`src/rtl/eth_frame_log_mux.sv`:
```
// Round-robin, frame-atomic merge of N log streams onto one AXIS output.
// Adds per-channel drain, max-length truncation and drop/trunc counters.
module eth_frame_log_mux #(
  parameter int C_NUM_CHANNELS   = 4,
  parameter int C_AXIS_LOG_WIDTH = 64,
  parameter int C_MAX_BEATS      = 256
) (
  input  logic                                         s_axi_clk,
  input  logic                                         s_axi_resetn,
  input  logic                                         srst,
  input  logic [C_NUM_CHANNELS-1:0]                    chan_en,
  input  logic [C_NUM_CHANNELS*C_AXIS_LOG_WIDTH-1:0]   s_axis_log_tdata,
  input  logic [C_NUM_CHANNELS-1:0]                    s_axis_log_tlast,
  input  logic [C_NUM_CHANNELS-1:0]                    s_axis_log_tvalid,
  output logic [C_NUM_CHANNELS-1:0]                    s_axis_log_tready,
  output logic [C_AXIS_LOG_WIDTH-1:0]                  m_axis_log_tdata,
  output logic [((C_NUM_CHANNELS > 1) ?
                 $clog2(C_NUM_CHANNELS) : 1)-1:0]      m_axis_log_tdest,
  output logic                                         m_axis_log_tlast,
  output logic                                         m_axis_log_tvalid,
  input  logic                                         m_axis_log_tready,
  output logic [32*C_NUM_CHANNELS-1:0]                 drop_count,
  output logic [31:0]                                  trunc_count
);

  localparam int N  = C_NUM_CHANNELS;
  localparam int W  = C_AXIS_LOG_WIDTH;
  localparam int DW = (N > 1) ? $clog2(N) : 1;
  localparam int BW = $clog2(C_MAX_BEATS + 1);
  localparam logic [DW-1:0] LAST_CH = DW'(N - 1);
  localparam logic [BW-1:0] CNT_TOP = BW'(C_MAX_BEATS - 1);
  localparam logic [31:0]   SAT     = 32'hFFFF_FFFF;

  typedef enum logic [1:0] {
    IDLE    = 2'd0,
    FORWARD = 2'd1,
    DISCARD = 2'd2
  } state_t;

  state_t                 state_q, state_d;
  logic [DW-1:0]          grant_q, grant_d;
  logic [DW-1:0]          last_grant_q, last_grant_d;
  logic [BW-1:0]          beat_cnt_q, beat_cnt_d;
  logic [W-1:0]           m_data_q, m_data_d;
  logic [DW-1:0]          m_dest_q, m_dest_d;
  logic                   m_last_q, m_last_d;
  logic                   m_valid_q, m_valid_d;
  logic [N-1:0]           drain_hold_q, drain_hold_d;
  logic [N-1:0][31:0]     drop_cnt_q, drop_cnt_d;
  logic [31:0]            trunc_cnt_q, trunc_cnt_d;

  logic                   rst;
  logic                   out_free;
  logic [N-1:0]           eligible;
  logic [N-1:0]           granted_oh;
  logic [N-1:0]           drain;
  logic [N-1:0]           rdy;
  logic                   pick_found;
  logic [DW-1:0]          pick_idx;
  logic [DW-1:0]          cand;
  logic                   g_valid;
  logic                   g_last;
  logic [W-1:0]           g_data;

  function automatic logic [31:0] sat_inc(input logic [31:0] v);
    return (v == SAT) ? v : v + 32'd1;
  endfunction

  assign rst      = ~s_axi_resetn | srst;
  assign out_free = ~m_valid_q | m_axis_log_tready;
  assign eligible = s_axis_log_tvalid & chan_en & ~drain_hold_q;

  always_comb begin
    granted_oh = '0;
    if (state_q != IDLE) begin
      granted_oh[grant_q] = 1'b1;
    end
  end

  assign drain = ~granted_oh & (~chan_en | drain_hold_q);

  // Scan starts one past the previous winner.
  always_comb begin
    pick_found = 1'b0;
    pick_idx   = '0;
    cand       = '0;
    for (int k = 1; k <= N; k++) begin
      cand = DW'((int'(last_grant_q) + k) % N);
      if (!pick_found && eligible[cand]) begin
        pick_found = 1'b1;
        pick_idx   = cand;
      end
    end
  end

  always_comb begin
    g_valid = 1'b0;
    g_last  = 1'b0;
    g_data  = '0;
    for (int i = 0; i < N; i++) begin
      if (grant_q == DW'(i)) begin
        g_valid = s_axis_log_tvalid[i];
        g_last  = s_axis_log_tlast[i];
        g_data  = s_axis_log_tdata[i*W +: W];
      end
    end
  end

  always_comb begin
    state_d      = state_q;
    grant_d      = grant_q;
    last_grant_d = last_grant_q;
    beat_cnt_d   = beat_cnt_q;
    m_data_d     = m_data_q;
    m_dest_d     = m_dest_q;
    m_last_d     = m_last_q;
    m_valid_d    = m_valid_q & ~m_axis_log_tready;
    trunc_cnt_d  = trunc_cnt_q;
    drain_hold_d = drain_hold_q;
    drop_cnt_d   = drop_cnt_q;
    rdy          = '0;

    unique case (state_q)
      IDLE: begin
        if (pick_found) begin
          grant_d      = pick_idx;
          last_grant_d = pick_idx;
          beat_cnt_d   = '0;
          state_d      = FORWARD;
        end
      end
      FORWARD: begin
        rdy[grant_q] = out_free;
        if (g_valid && out_free) begin
          m_valid_d  = 1'b1;
          m_data_d   = g_data;
          m_dest_d   = grant_q;
          m_last_d   = g_last;
          beat_cnt_d = beat_cnt_q + 1'b1;
          if (g_last) begin
            state_d = IDLE;
          end else if (beat_cnt_q == CNT_TOP) begin
            m_last_d    = 1'b1;
            trunc_cnt_d = sat_inc(trunc_cnt_q);
            state_d     = DISCARD;
          end
        end
      end
      DISCARD: begin
        rdy[grant_q] = 1'b1;
        if (g_valid && g_last) begin
          state_d = IDLE;
        end
      end
      default: state_d = IDLE;
    endcase

    // Idle or disabled channels sink whole frames so fragments never leak.
    for (int i = 0; i < N; i++) begin
      if (drain[i]) begin
        rdy[i] = 1'b1;
        if (s_axis_log_tvalid[i]) begin
          if (s_axis_log_tlast[i]) begin
            drain_hold_d[i] = 1'b0;
            drop_cnt_d[i]   = sat_inc(drop_cnt_q[i]);
          end else begin
            drain_hold_d[i] = 1'b1;
          end
        end
      end
    end
  end

  always_ff @(posedge s_axi_clk) begin
    if (rst) begin
      state_q      <= IDLE;
      grant_q      <= '0;
      last_grant_q <= LAST_CH;
      beat_cnt_q   <= '0;
      m_data_q     <= '0;
      m_dest_q     <= '0;
      m_last_q     <= 1'b0;
      m_valid_q    <= 1'b0;
      drain_hold_q <= '0;
      drop_cnt_q   <= '0;
      trunc_cnt_q  <= '0;
    end else begin
      state_q      <= state_d;
      grant_q      <= grant_d;
      last_grant_q <= last_grant_d;
      beat_cnt_q   <= beat_cnt_d;
      m_data_q     <= m_data_d;
      m_dest_q     <= m_dest_d;
      m_last_q     <= m_last_d;
      m_valid_q    <= m_valid_d;
      drain_hold_q <= drain_hold_d;
      drop_cnt_q   <= drop_cnt_d;
      trunc_cnt_q  <= trunc_cnt_d;
    end
  end

  assign s_axis_log_tready = rdy & {N{~rst}};
  assign m_axis_log_tdata  = m_data_q;
  assign m_axis_log_tdest  = m_dest_q;
  assign m_axis_log_tlast  = m_last_q;
  assign m_axis_log_tvalid = m_valid_q;
  assign drop_count        = drop_cnt_q;
  assign trunc_count       = trunc_cnt_q;

endmodule

```
`config.mk`:
```
export PLATFORM = asap7
export DESIGN_NAME = eth_frame_log_mux
export DESIGN_NICKNAME = d
export VERILOG_FILES = /design/src/rtl/eth_frame_log_mux.sv
export SDC_FILE = /design/constraint.sdc
export NUM_CORES = 1
export LEC_CHECK = 0
export ABC_AREA = 0
export BUFFER_PORTS_ARGS = -buffer_cell BUFx2_ASAP7_75t_R
export CORE_MARGIN = 1
export CORE_UTILIZATION = 45
export CORNER = WC
export CTS_CLUSTER_DIAMETER = 10
export DETAILED_ROUTE_END_ITERATION = 10
export PLACE_DENSITY_LB_ADDON = 0.2
export SLEW_MARGIN = 20
export SYNTH_ARGS = -nofsm -noshare
export SYNTH_HDL_FRONTEND = slang
export SYNTH_SLANG_ARGS = --single-unit
```
`constraint.sdc`:
```
# times in ps, capacitances in fF
create_clock -name s_axi_clk -period 1070 [get_ports s_axi_clk]
set_input_delay 53.5 -clock s_axi_clk [delete_from_list [all_inputs] [get_ports s_axi_clk]]
set_output_delay 53.5 -clock s_axi_clk [all_outputs]
set_load 0.5 [all_outputs]
```
Word-level counts from Yosys, hierarchy flattened
Index checks and enable logic that the tools add are counted.

word-level totals
  register bits = 247
  output and inout port bits = 232
  word-level logic and storage cells = 149

operators by class
  add/subtract/negate cells = 10
  $lt $le $gt $ge = 6
  equality and inequality tests = 15
  multiplexer cells = 53
  bitwise logic cells = 22
  reductions and logical operators = 26

operators with widths
  cell                                                        count
  2-to-1 mux 64 bit                                           4
  adder 32 x 1 -> 32 bit, second input constant               5
  == test 32 bit, second input constant                       5
  2-to-1 mux 1 bit                                            29
  bitwise AND 4 bit                                           5
  AND reduction 4 bit                                         5
  2-to-1 mux 2 bit                                            9
  2-to-1 mux 9 bit                                            2
  case mux 9 bit (2 select lines)                             1
  less-than comparator 2 x 3 -> 1 bit, second input constant  5
  NOT 4 bit                                                   3
  AND reduction 2 bit                                         6
  NOT 1 bit                                                   10
  adder 9 x 1 -> 9 bit, second input constant                 1
  == test 9 x 8 -> 1 bit, second input constant               1
  binary-select mux 1 bit (select 2 bit)                      4
  case mux 4 bit (2 select lines)                             1
  == test 2 bit, second input constant                        3
  logical AND 1 bit                                           6
  inequality test 2 bit, second input constant                3
  case mux 2 bit (3 select lines)                             1
  AND reduction 5 bit                                         1
  adder 2 x 1 -> 2 bit, second input constant                 2
  adder 2 bit, second input constant                          2
  other kinds (12)                                            18

Logic depth before layout (Yosys ltp)
Gate-level depths: netlist (run 1).

  depth after elaboration = 16
  mapped depth = 10

Worst setup path before layout (run 1)
No wires, ideal clock.

  path type = register to register
  start point = register trunc_cnt_q[8], in the netlist trunc_count[8]
  end point = register trunc_cnt_q[6], in the netlist trunc_count[6]
  setup time = 27.6 ps
  arrival = 496.4 ps
  path slack = 546.0 ps
  cell stages (with the launch flop) = 9
  period minus slack after synthesis = 524.0 ps
  cells stage by stage = DFFHQNx1 > OR5x1 > BUFx3 > OR3x1 > OR4x1 > NAND3x2 > BUFx3 > OA211x2 > BUFx2

between the ends
  longest elaborated chain between the ends = 3

ends and longest elaborated chain
  item                                  line  RTL
  start, declared                       50    logic [31:0] trunc_cnt_q, trunc_cnt_d;
  start signal, assigned                198   trunc_cnt_q <= trunc_cnt_d;
  == test 32 bit                        66    return (v == SAT) ? v : v + 32'd1;
  NOT 1 bit (no source line)            -
  AND reduction 5 bit (no source line)  -

Every way passes these cells.
A chain may end at the register's enable or synchronous reset.

Worst setup path in the final report (run 1)
  start point = register grant_q[1]
  end point = register m_data_q[47], in the netlist m_axis_log_tdata[47]

between the ends
  longest elaborated chain between the ends = 7
  elaborated cells between the ends (all ways) = 14
  classes of those cells = eq/ne (3); mux (8); reduce/logical (3)

ends and longest elaborated chain
  item                                  line  RTL
  start, declared                       41    logic [DW-1:0] grant_q, grant_d;
  start signal, assigned                189   grant_q <= grant_d;
  logical NOT 2 bit                     101   if (grant_q == DW'(i)) begin
  2-to-1 mux 1 bit (4 in series)        101
  logical AND 1 bit                     134   if (g_valid && out_free) begin
  AND reduction 2 bit (no source line)  -
  end signal, assigned                  192   m_data_q <= m_data_d;
  end, declared                         44    logic [W-1:0] m_data_q, m_data_d;

Parallel ways exist; a longest one is shown, timed or not.

==> reports/metrics.csv, run 1 <==
stage;metric;value;unit
run_status;status;finished, final reports clean;
synth;syn_inst;1936;
die;std_cell_rows;81;
final_layout;seqCellArea;72.07;um^2
setup_path;cp.required;1177;ps
clock_network;cts_buffers;16;
drt;m2_length;2.242;mm
sta;period_minus_slack;812.3;ps
grt;grt_max_degree;113;
setup_path;crit_path_max_fanout;70;
synth;synth_cell_types;36;
pwr;pwr-share-clk;38.0;%
synth;yosysWarnings;1;
setup_path;start_kind;flop;
clock_network;ctsResizeCount;0;
setup_path;cp.arrival;919;ps
clock_network;ctsHtreeMaxLevel;1;
sta;final-setup-viol-count;0;
synth;syn-num-nets;2208;
place;hpwl;4.408;mm
pwr;comb_power_share;14.4;%
die;die_area;580.2;um^2
final_layout;multi_input_area;114.2;um^2
die;ioPinCount;504;
sta;clock.fmax;1.231;GHz
grt;overflow;0;
final_layout;finalNonFillerCells;2435;
final_layout;fin_nets;2536;
drt;vias_per_cell;7.400;
clock_network;clock_path_buffers;3;
sta;hold_ws;6.965;ps
synth;synth-xor-area-share;2.344;%
final_layout;n_antenna_cell;0;
pwr;total_power;0.4649;mW
die;die_height;24.09;um
pwr;leakagePower;3395;nW
clock_network;cts.clk_slew.worst_paths;23;ps
synth;avgSynthCellArea;0.1134;um^2
place;io_buffer_count;503;
final_layout;mostFrequentLayoutCell;BUFx2;
min_path;hold_path.class;in -> reg;
clock_network;numClockSinks;247;
job;max_cap_viol_count;0;
drt;wl;5.805;mm
drt;vias;18020;
setup_path;cp-end-kind;flop;
pwr;power.internal;0.3499;mW
pwr;peakVddDrop;0.001518;V
grt;grt_pass1_vias;15950;
drt;m3_length;2.468;mm
synth;synth_seq_cells;247;
synth;synth-compound-area-share;24.73;%
drt;drc;0;
final_layout;syn_to_final_growth;15.91;%
setup_path;worstSetupPathType;reg -> reg;
drt;top_layer_used;M6;
sta;drv_slew;0;
sta;finClkSkew;11.00;ps
die;start_util;45.56;%
clock_network;post-cts-setup-buffers;0;
sta;slew-limit-headroom;8.525;%
final_layout;layout_common_cells;BUFx2 (514), INVx1 (386), DFFHQNx1 (245), OA211x2 (237), NAND2x1 (179);
drt;m4_length;853;um
final_layout;final_core_util;52.81;%
grt;grt_use_total;11.46;%
die;dieWidth;24.09;um
synth;synthSimpleGateAreaFrac;24.93;%
die;core;481.8;um^2
drt;final_antenna_net_count;0;
pwr;p_sw;0.1117;mW
synth;ys_seq_area_share;32.81;%
pwr;power-per-cell-area;1827;nW/um^2
drt;dr.pass1.iters;6;
clock_network;cts_tree;done;
final_layout;layout-drive-gt1-share;41.31;%
synth;synth-adder-area-share;0;%
synth;synth_comb_area_leader;simple AND/OR/NAND/NOR gates;
place;gp_congestion;0.5685;
pwr;swShare;24.02;%
place;dpl.cell_count;2395;
grt;grt_pass1_wl;8.740;mm
sta;tightest_slew;292.7;ps
sta;fin_tns_setup;0;ps
clock_network;clock-root-buffer;BUFx8;
sta;finalHoldViolCount;0;
final_layout;fillCellCount;2660;
pwr;p_seq_share;47.5;%
synth;synth.cell_area;219.5;um^2
drt;drtIter0Drc;398;
sta;rsz0062_at_grt;no;
sta;post-route-period-util;75.92;%
clock_network;clk_latency;122;ps
drt;avgRoutedWirePerCell;2.384;um
-- power groups by stage --
stage	registers [mW]	logic, mW	clock network (mW)
CTS	0.222	0.0650	0.179
global placement	0.229	0.0641	0
detailed placement	0.229	0.0643	0
finish	0.221	0.0671	0.177
floorplan	0.227	0.0469	0
global route	0.221	0.0703	0.187
-- critical path, cell delays in order, from the launching register on --
cell and delay, ps:
DFFHQNx2 155, INVx3 101, OA211x2 111, NOR3x2 106, BUFx5 133, OAI21x1 45, OA211x2 68
-- synthesized netlist by cell type --
library cell  instances  area, um^2
XNOR2x1               1      0.1750
AOI21x1              25       2.916
OR4x1                66       6.736
AND3x1               80       6.998
BUFx6f                4      0.5832
XNOR2x2              31       4.972
AO21x1               29       2.537
OR2x2                37       3.237
AND2x2               43       3.762
AO221x1               2      0.2916
OAI21x1             131       15.28
BUFx2               196       14.29
AO31x2                1      0.2333
AND3x2                1      0.1021
OA21x2               28       2.858
AOI221x1              2      0.4082
INVx1               386       16.88
OA211x2             237       27.64
NOR3x1               11       1.764
BUFx4f                1      0.1166
NOR3x2                1      0.2916
NAND2x2               2      0.2916
INVx3                 1     0.07290
AND4x1                6      0.6124
AOI211x1              9       1.575
AO32x1                1      0.1166
NAND3x2               1      0.2916
NAND3x1               2      0.3208
NAND2x1             179       15.66
AND5x1                3      0.3499
NOR2x1               38       3.324
OR3x1                83       7.261
OR5x1                32       3.732
DFFHQNx1            247       72.03
BUFx3                16       1.400
OAI22x1               3      0.4374
-- per-stage QoR --
stage	area, um^2	setup slack, ps
global placement	245.6	314.1
floorplan	219.5	546.0
detailed placement	245.6	303.1
finish	254.5	257.7
global route	254.5	253.3
CTS	252.8	292.2
-- flip-flops by register name, summed over array words and instances (netlist names) --
name,flops
beat_cnt_q,9
drain_hold_q,4
drop_count,128
grant_q,2
last_grant_q,2
m_axis_log_tdata,64
m_axis_log_tdest,2
m_axis_log_tlast,1
m_axis_log_tvalid,1
state_q,2
trunc_count,32
-- routing by layer --
layer | up-vias | global-route usage (%)
M1 | 7020 | -
M2 | 9446 | 27.69
M3 | 1305 | 20.54
M4 | 245 | 5.506
M5 | 2 | 2.819
M6 | 0 | 0
M7 | - | 0
-- area by class of cell --
| type | instances | share of cell area (%) |
|---|---|---|
| Timing Repair Buffer | 527 | 15.69 |
| Tap cell | 162 | 1.856 |
| Clock inverter | 3 | 0.08594 |
| Multi-Input combinational cell | 1085 | 44.87 |
| Clock buffer | 24 | 2.521 |
| Sequential cell | 247 | 28.32 |
| Inverter | 387 | 6.663 |
-- repair_timing --
item | 4_1_cts | 5_1_grt
hold endpoints to repair | 5 | 0
endpoints found under the setup margin | 0 | 0
hold buffers | 7 | 0
-- worst paths after layout --
kind / endpoint / cells past startpoint / slack, ps / from
worst max register to register: m_axis_log_tdata[47] / 6 / 258 / grant_q[1]
worst min register to register: drop_count[31] / 1 / 82 / drop_count[31]
worst max-delay path: m_axis_log_tdata[47] / 6 / 258 / grant_q[1]
worst min-delay path: drain_hold_q[2] / 4 / 7 / chan_en[2]
-- cell families after synthesis --
family                    Yosys count
AOI/OAI and AO/OA                 468
xor gates and xnor gates           32
buffers and inverters             604
DFF                               247
and+or+nand+nor                   585
(Power assumes the default switching activity.)
==> inputs of run 2 (changes only) <==
- clock period: 1070 -> 723 ps (I/O delays scaled with it)
==> reports/metrics.csv, run 2 (synthesized netlist as in run 1, its figures left out) <==
stage;metric;value;unit
sta;post-route-period-util;83.76;%
pwr;leakagePower;3446;nW
drt;m3_length;2.453;mm
setup_path;cp-end-kind;flop;
setup_path;cp.required;828;ps
drt;final_antenna_net_count;0;
grt;overflow;0;
sta;finClkSkew;12.33;ps
pwr;power.internal;0.5173;mW
clock_network;cts_tree;done;
final_layout;fillCellCount;2595;
min_path;hold_path.class;in -> reg;
setup_path;cp_top_family;buffers and inverters;
place;place_area;246.1;um^2
clock_network;numClockSinks;247;
place;hpwl;4.400;mm
setup_path;start_kind;flop;
final_layout;largest_reg_flops;128;
clock_network;cts_buffers;17;
final_layout;layout-drive-gt1-share;41.62;%
sta;tightest_slew;233.0;ps
die;start_util;45.56;%
pwr;swShare;24.39;%
sta;slew-limit-headroom;27.20;%
clock_network;clk_latency;123;ps
clock_network;ctsResizeCount;0;
final_layout;n_antenna_cell;0;
setup_path;crit_buf_inv;4;
sta;period_minus_slack;605.6;ps
drt;drtIter0Drc;433;
grt;grt_max_degree;91;
final_layout;mostFrequentLayoutCell;BUFx2;
pwr;p_sw;0.1680;mW
die;dieWidth;24.09;um
sta;final-setup-viol-count;0;
clock_network;ctsHtreeMaxLevel;1;
job;max_cap_viol_count;0;
grt;grt_pass1_vias;16210;
sta;fin_tns_setup;0;ps
die;die_height;24.09;um
final_layout;multi_input_area;114.2;um^2
clock_network;clock_path_buffers;3;
pwr;pwr-share-clk;38.2;%
sta;clock.fmax;1.651;GHz
sta;finalHoldViolCount;0;
setup_path;max_stage_delay;167;ps
pwr;p_seq_share;47.5;%
setup_path;crit_path_max_fanout;43;
setup_path;cp.arrival;711;ps
die;die_area;580.2;um^2
die;core;481.8;um^2
final_layout;layout_common_cells;BUFx2 (522), INVx1 (386), DFFHQNx1 (245), OA211x2 (237), NAND2x1 (179);
setup_path;worstSetupPathType;reg -> reg;
drt;m4_length;796;um
pwr;power-per-cell-area;2686;nW/um^2
drt;m2_length;2.295;mm
drt;vias;18090;
final_layout;syn_to_final_growth;16.82;%
grt;grt_pass1_wl;8.750;mm
grt;grt_use_total;11.42;%
place;gp_congestion;0.5703;
drt;wl;5.788;mm
clock_network;hold_buffers;10;
pwr;total_power;0.6888;mW
final_layout;stdcell_area;256.5;um^2
pwr;comb_power_share;14.4;%
die;std_cell_rows;81;
sta;rsz0062_at_grt;no;
place;io_buffer_count;503;
drt;dr.pass1.iters;4;
die;ioPinCount;504;
drt;vias_per_cell;7.394;
setup_path;cp_slowest_cell;DFFHQNx3;
sta;drv_slew;0;
drt;avgRoutedWirePerCell;2.365;um
pwr;peakVddDrop;0.001835;V
clock_network;clock-root-buffer;BUFx8;
clock_network;cts.clk_slew.worst_paths;25;ps
setup_path;worstPathCellList;BUFx5 -> BUFx16f -> BUFx16f -> BUFx3 -> NAND2x1 -> OA211x2 -> OAI21x1 -> OA211x2;
drt;drc;0;
drt;top_layer_used;M5;
final_layout;fin_nets;2547;
final_layout;seqCellArea;72.07;um^2
clock_network;post-cts-setup-buffers;0;
run_status;status;finished, final reports clean;
==> run 2: power groups by stage <==
stage	sequential, mW	clock [mW]	combinational (mW)
after global placement	0.337	0	0.0946
after CTS	0.327	0.267	0.0963
after detailed placement	0.337	0	0.0950
final	0.327	0.263	0.0991
after floorplan	0.336	0	0.0684
after global routing	0.327	0.276	0.104
==> run 2: routing by layer <==
metal,global-route usage (%),up-vias
M6,0,0
M2,28.45,9568
M4,4.471,242
M3,20.43,1242
M5,2.943,0
M7,0,-
M1,-,7042
==> run 2: tightest hold or removal path, delay by kind of cell <==
kind	cells	cell delay, ps
buffers and inverters	2	58
AO/OA/AOI/OAI	1	34
AND/OR/NAND/NOR	1	23
==> run 2: worst paths after layout <==
path,start,to,slack [ps],cells after the start
setup / recovery,grant_q[0],m_axis_log_tdata[20],117,8
hold / removal,s_axis_log_tvalid[1],drain_hold_q[1],9,4
setup reg to reg,grant_q[0],m_axis_log_tdata[20],117,8
hold reg to reg,drop_count[63],drop_count[63],84,1
==> run 2: layout make-up <==
type	count	share of cell area (%)
clock buffers	25	2.461
repair buffers	537	16.14
inverters	387	6.611
multi-input cells	1085	44.52
flip-flops and latches	247	28.10
clock inverters	4	0.3297
well taps	162	1.842
==> run 2: per-stage QoR <==
stage	setup WS, ps	cells	hold WS, ps	utilization [%]
floorplan	199.0	1936	62.07	-
global placement	144.6	2399	82.59	51.07
detailed placement	137.9	2399	83.74	51.07
CTS	129.2	2438	2.807	52.71
global route	107.1	2447	6.706	53.23
finish	117.4	2447	9.119	53.23
==> inputs of run 3 (changes only) <==
- clock period: 723 -> 580 ps (I/O delays scaled with it)
==> reports/metrics.csv, run 3 (synthesized netlist as in run 1, its figures left out) <==
stage;metric;value;unit
place;gp_congestion;0.5649;
sta;tightest_slew;250.6;ps
drt;avgRoutedWirePerCell;2.346;um
sta;period_minus_slack;562.5;ps
place;dpl.cell_count;2435;
setup_path;worstSetupPathType;reg -> reg;
pwr;comb_power_share;14.2;%
clock_network;ctsHtreeMaxLevel;1;
drt;m2_length;2.269;mm
drt;dr.pass1.iters;4;
final_layout;fillCellCount;2616;
sta;finalHoldViolCount;0;
setup_path;cp.required;683;ps
clock_network;clock_path_buffers;3;
clock_network;cts.clk_slew.worst_paths;22;ps
sta;clock.fmax;1.778;GHz
final_layout;seqCellArea;72.07;um^2
setup_path;start_kind;flop;
place;io_buffer_count;503;
pwr;power-per-cell-area;3343;nW/um^2
die;start_util;45.56;%
final_layout;stdcell_area;257.5;um^2
final_layout;fin_nets;2581;
final_layout;largest_reg_flops;128;
die;die_height;24.09;um
sta;post-route-period-util;96.98;%
sta;final-setup-viol-count;0;
place;place_ws;21.38;ps
pwr;p_sw;0.2020;mW
final_layout;mostFrequentLayoutCell;BUFx2;
drt;m4_length;820;um
final_layout;final_core_util;53.44;%
pwr;total_power;0.8608;mW
sta;worst_slack;17.50;ps
final_layout;layout-drive-gt1-share;42.43;%
drt;vias_per_cell;7.328;
sta;hold_ws;12.96;ps
setup_path;ff2ff_setup_slack;17;ps
die;dieWidth;24.09;um
pwr;peakVddDrop;0.003259;V
clock_network;clk_latency;121;ps
run_status;status;finished, final reports clean;
pwr;pwr-share-clk;38.6;%
die;core;481.8;um^2
place;place_area;248.9;um^2
clock_network;cts_buffers;16;
final_layout;finalNonFillerCells;2479;
grt;grt_pass1_wl;8.749;mm
drt;final_antenna_net_count;0;
clock_network;clock-root-buffer;BUFx8;
grt;overflow;0;
pwr;power.internal;0.6553;mW
setup_path;cp-end-kind;flop;
pwr;leakagePower;3454;nW
setup_path;crit_path_max_fanout;25;
clock_network;numClockSinks;247;
place;hpwl;4.459;mm
drt;m3_length;2.479;mm
drt;vias;18170;
pwr;p_seq_share;47.3;%
grt;grt_use_total;11.43;%
die;ioPinCount;504;
final_layout;multi_input_area;114.2;um^2
sta;rsz0062_at_grt;no;
final_layout;layout_common_cells;BUFx2 (559), INVx1 (386), DFFHQNx1 (245), OA211x2 (237), NAND2x1 (179);
drt;top_layer_used;M5;
final_layout;syn_to_final_growth;17.29;%
drt;wl;5.815;mm
job;max_cap_viol_count;0;
sta;drv_slew;0;
pwr;swShare;23.47;%
sta;finClkSkew;11.34;ps
die;std_cell_rows;81;
final_layout;n_antenna_cell;0;
die;die_area;580.2;um^2
grt;grt_max_degree;90;
grt;grt_pass1_vias;16260;
min_path;hold_path.class;in -> reg;
drt;drtIter0Drc;322;
sta;slew-limit-headroom;21.68;%
clock_network;cts_tree;done;
drt;drc;0;
sta;fin_tns_setup;0;ps
setup_path;cp.arrival;665;ps
[run 3: cell count changes in the layout (fill, tap and decap cells not counted), sizes merged]
cell	before	now
BUF	562	597
CKINVDC	2	0
INV	389	388
[run 3: final cells by class]
cell class | count | area share (%)
Multi-Input combinational cell | 1085 | 44.34
Sequential cell | 247 | 27.99
Timing Repair Buffer | 572 | 16.60
Inverter | 387 | 6.585
Clock buffer | 25 | 2.616
Tap cell | 162 | 1.835
Clock inverter | 1 | 0.03964
[run 3: timing repair]
action,CTS,global route
resized for setup,0,0
endpoints found under the setup margin,0,0
hold endpoints to repair,9,0
setup buffers,0,0
hold buffers,16,0
[run 3: per-layer routing]
| layer | GRT usage, % | vias up |
|---|---|---|
| M1 | - | 7108 |
| M2 | 27.47 | 9587 |
| M3 | 20.70 | 1236 |
| M4 | 5.300 | 236 |
| M5 | 2.908 | 0 |
| M6 | 0 | 0 |
| M7 | 0 | - |
[run 3: final timing paths]
path	startpoint	to	depth (start not counted)
setup / recovery	trunc_count[11]	trunc_count[13]	6
hold / removal	chan_en[2]	drain_hold_q[2]	5
setup reg to reg	trunc_count[11]	trunc_count[13]	6
hold reg to reg	drop_count[63]	drop_count[63]	1
[run 3: worst max-delay path: stages (launching register included)]
cell and delay, ps:
DFFHQNx1 98, OR5x1 110, OR3x1 66, OR4x1 72, NAND3x2 92, OR4x1 59
AND3x1 39
[run 3: power groups by stage]
| stage | logic, mW | registers [mW] | clock network (mW) |
|---|---|---|---|
| after floorplan | 0.0847 | 0.419 | 0 |
| after global placement | 0.118 | 0.420 | 0 |
| after detailed placement | 0.119 | 0.420 | 0 |
| after CTS | 0.121 | 0.407 | 0.338 |
| after global routing | 0.128 | 0.406 | 0.349 |
| final | 0.122 | 0.407 | 0.332 |
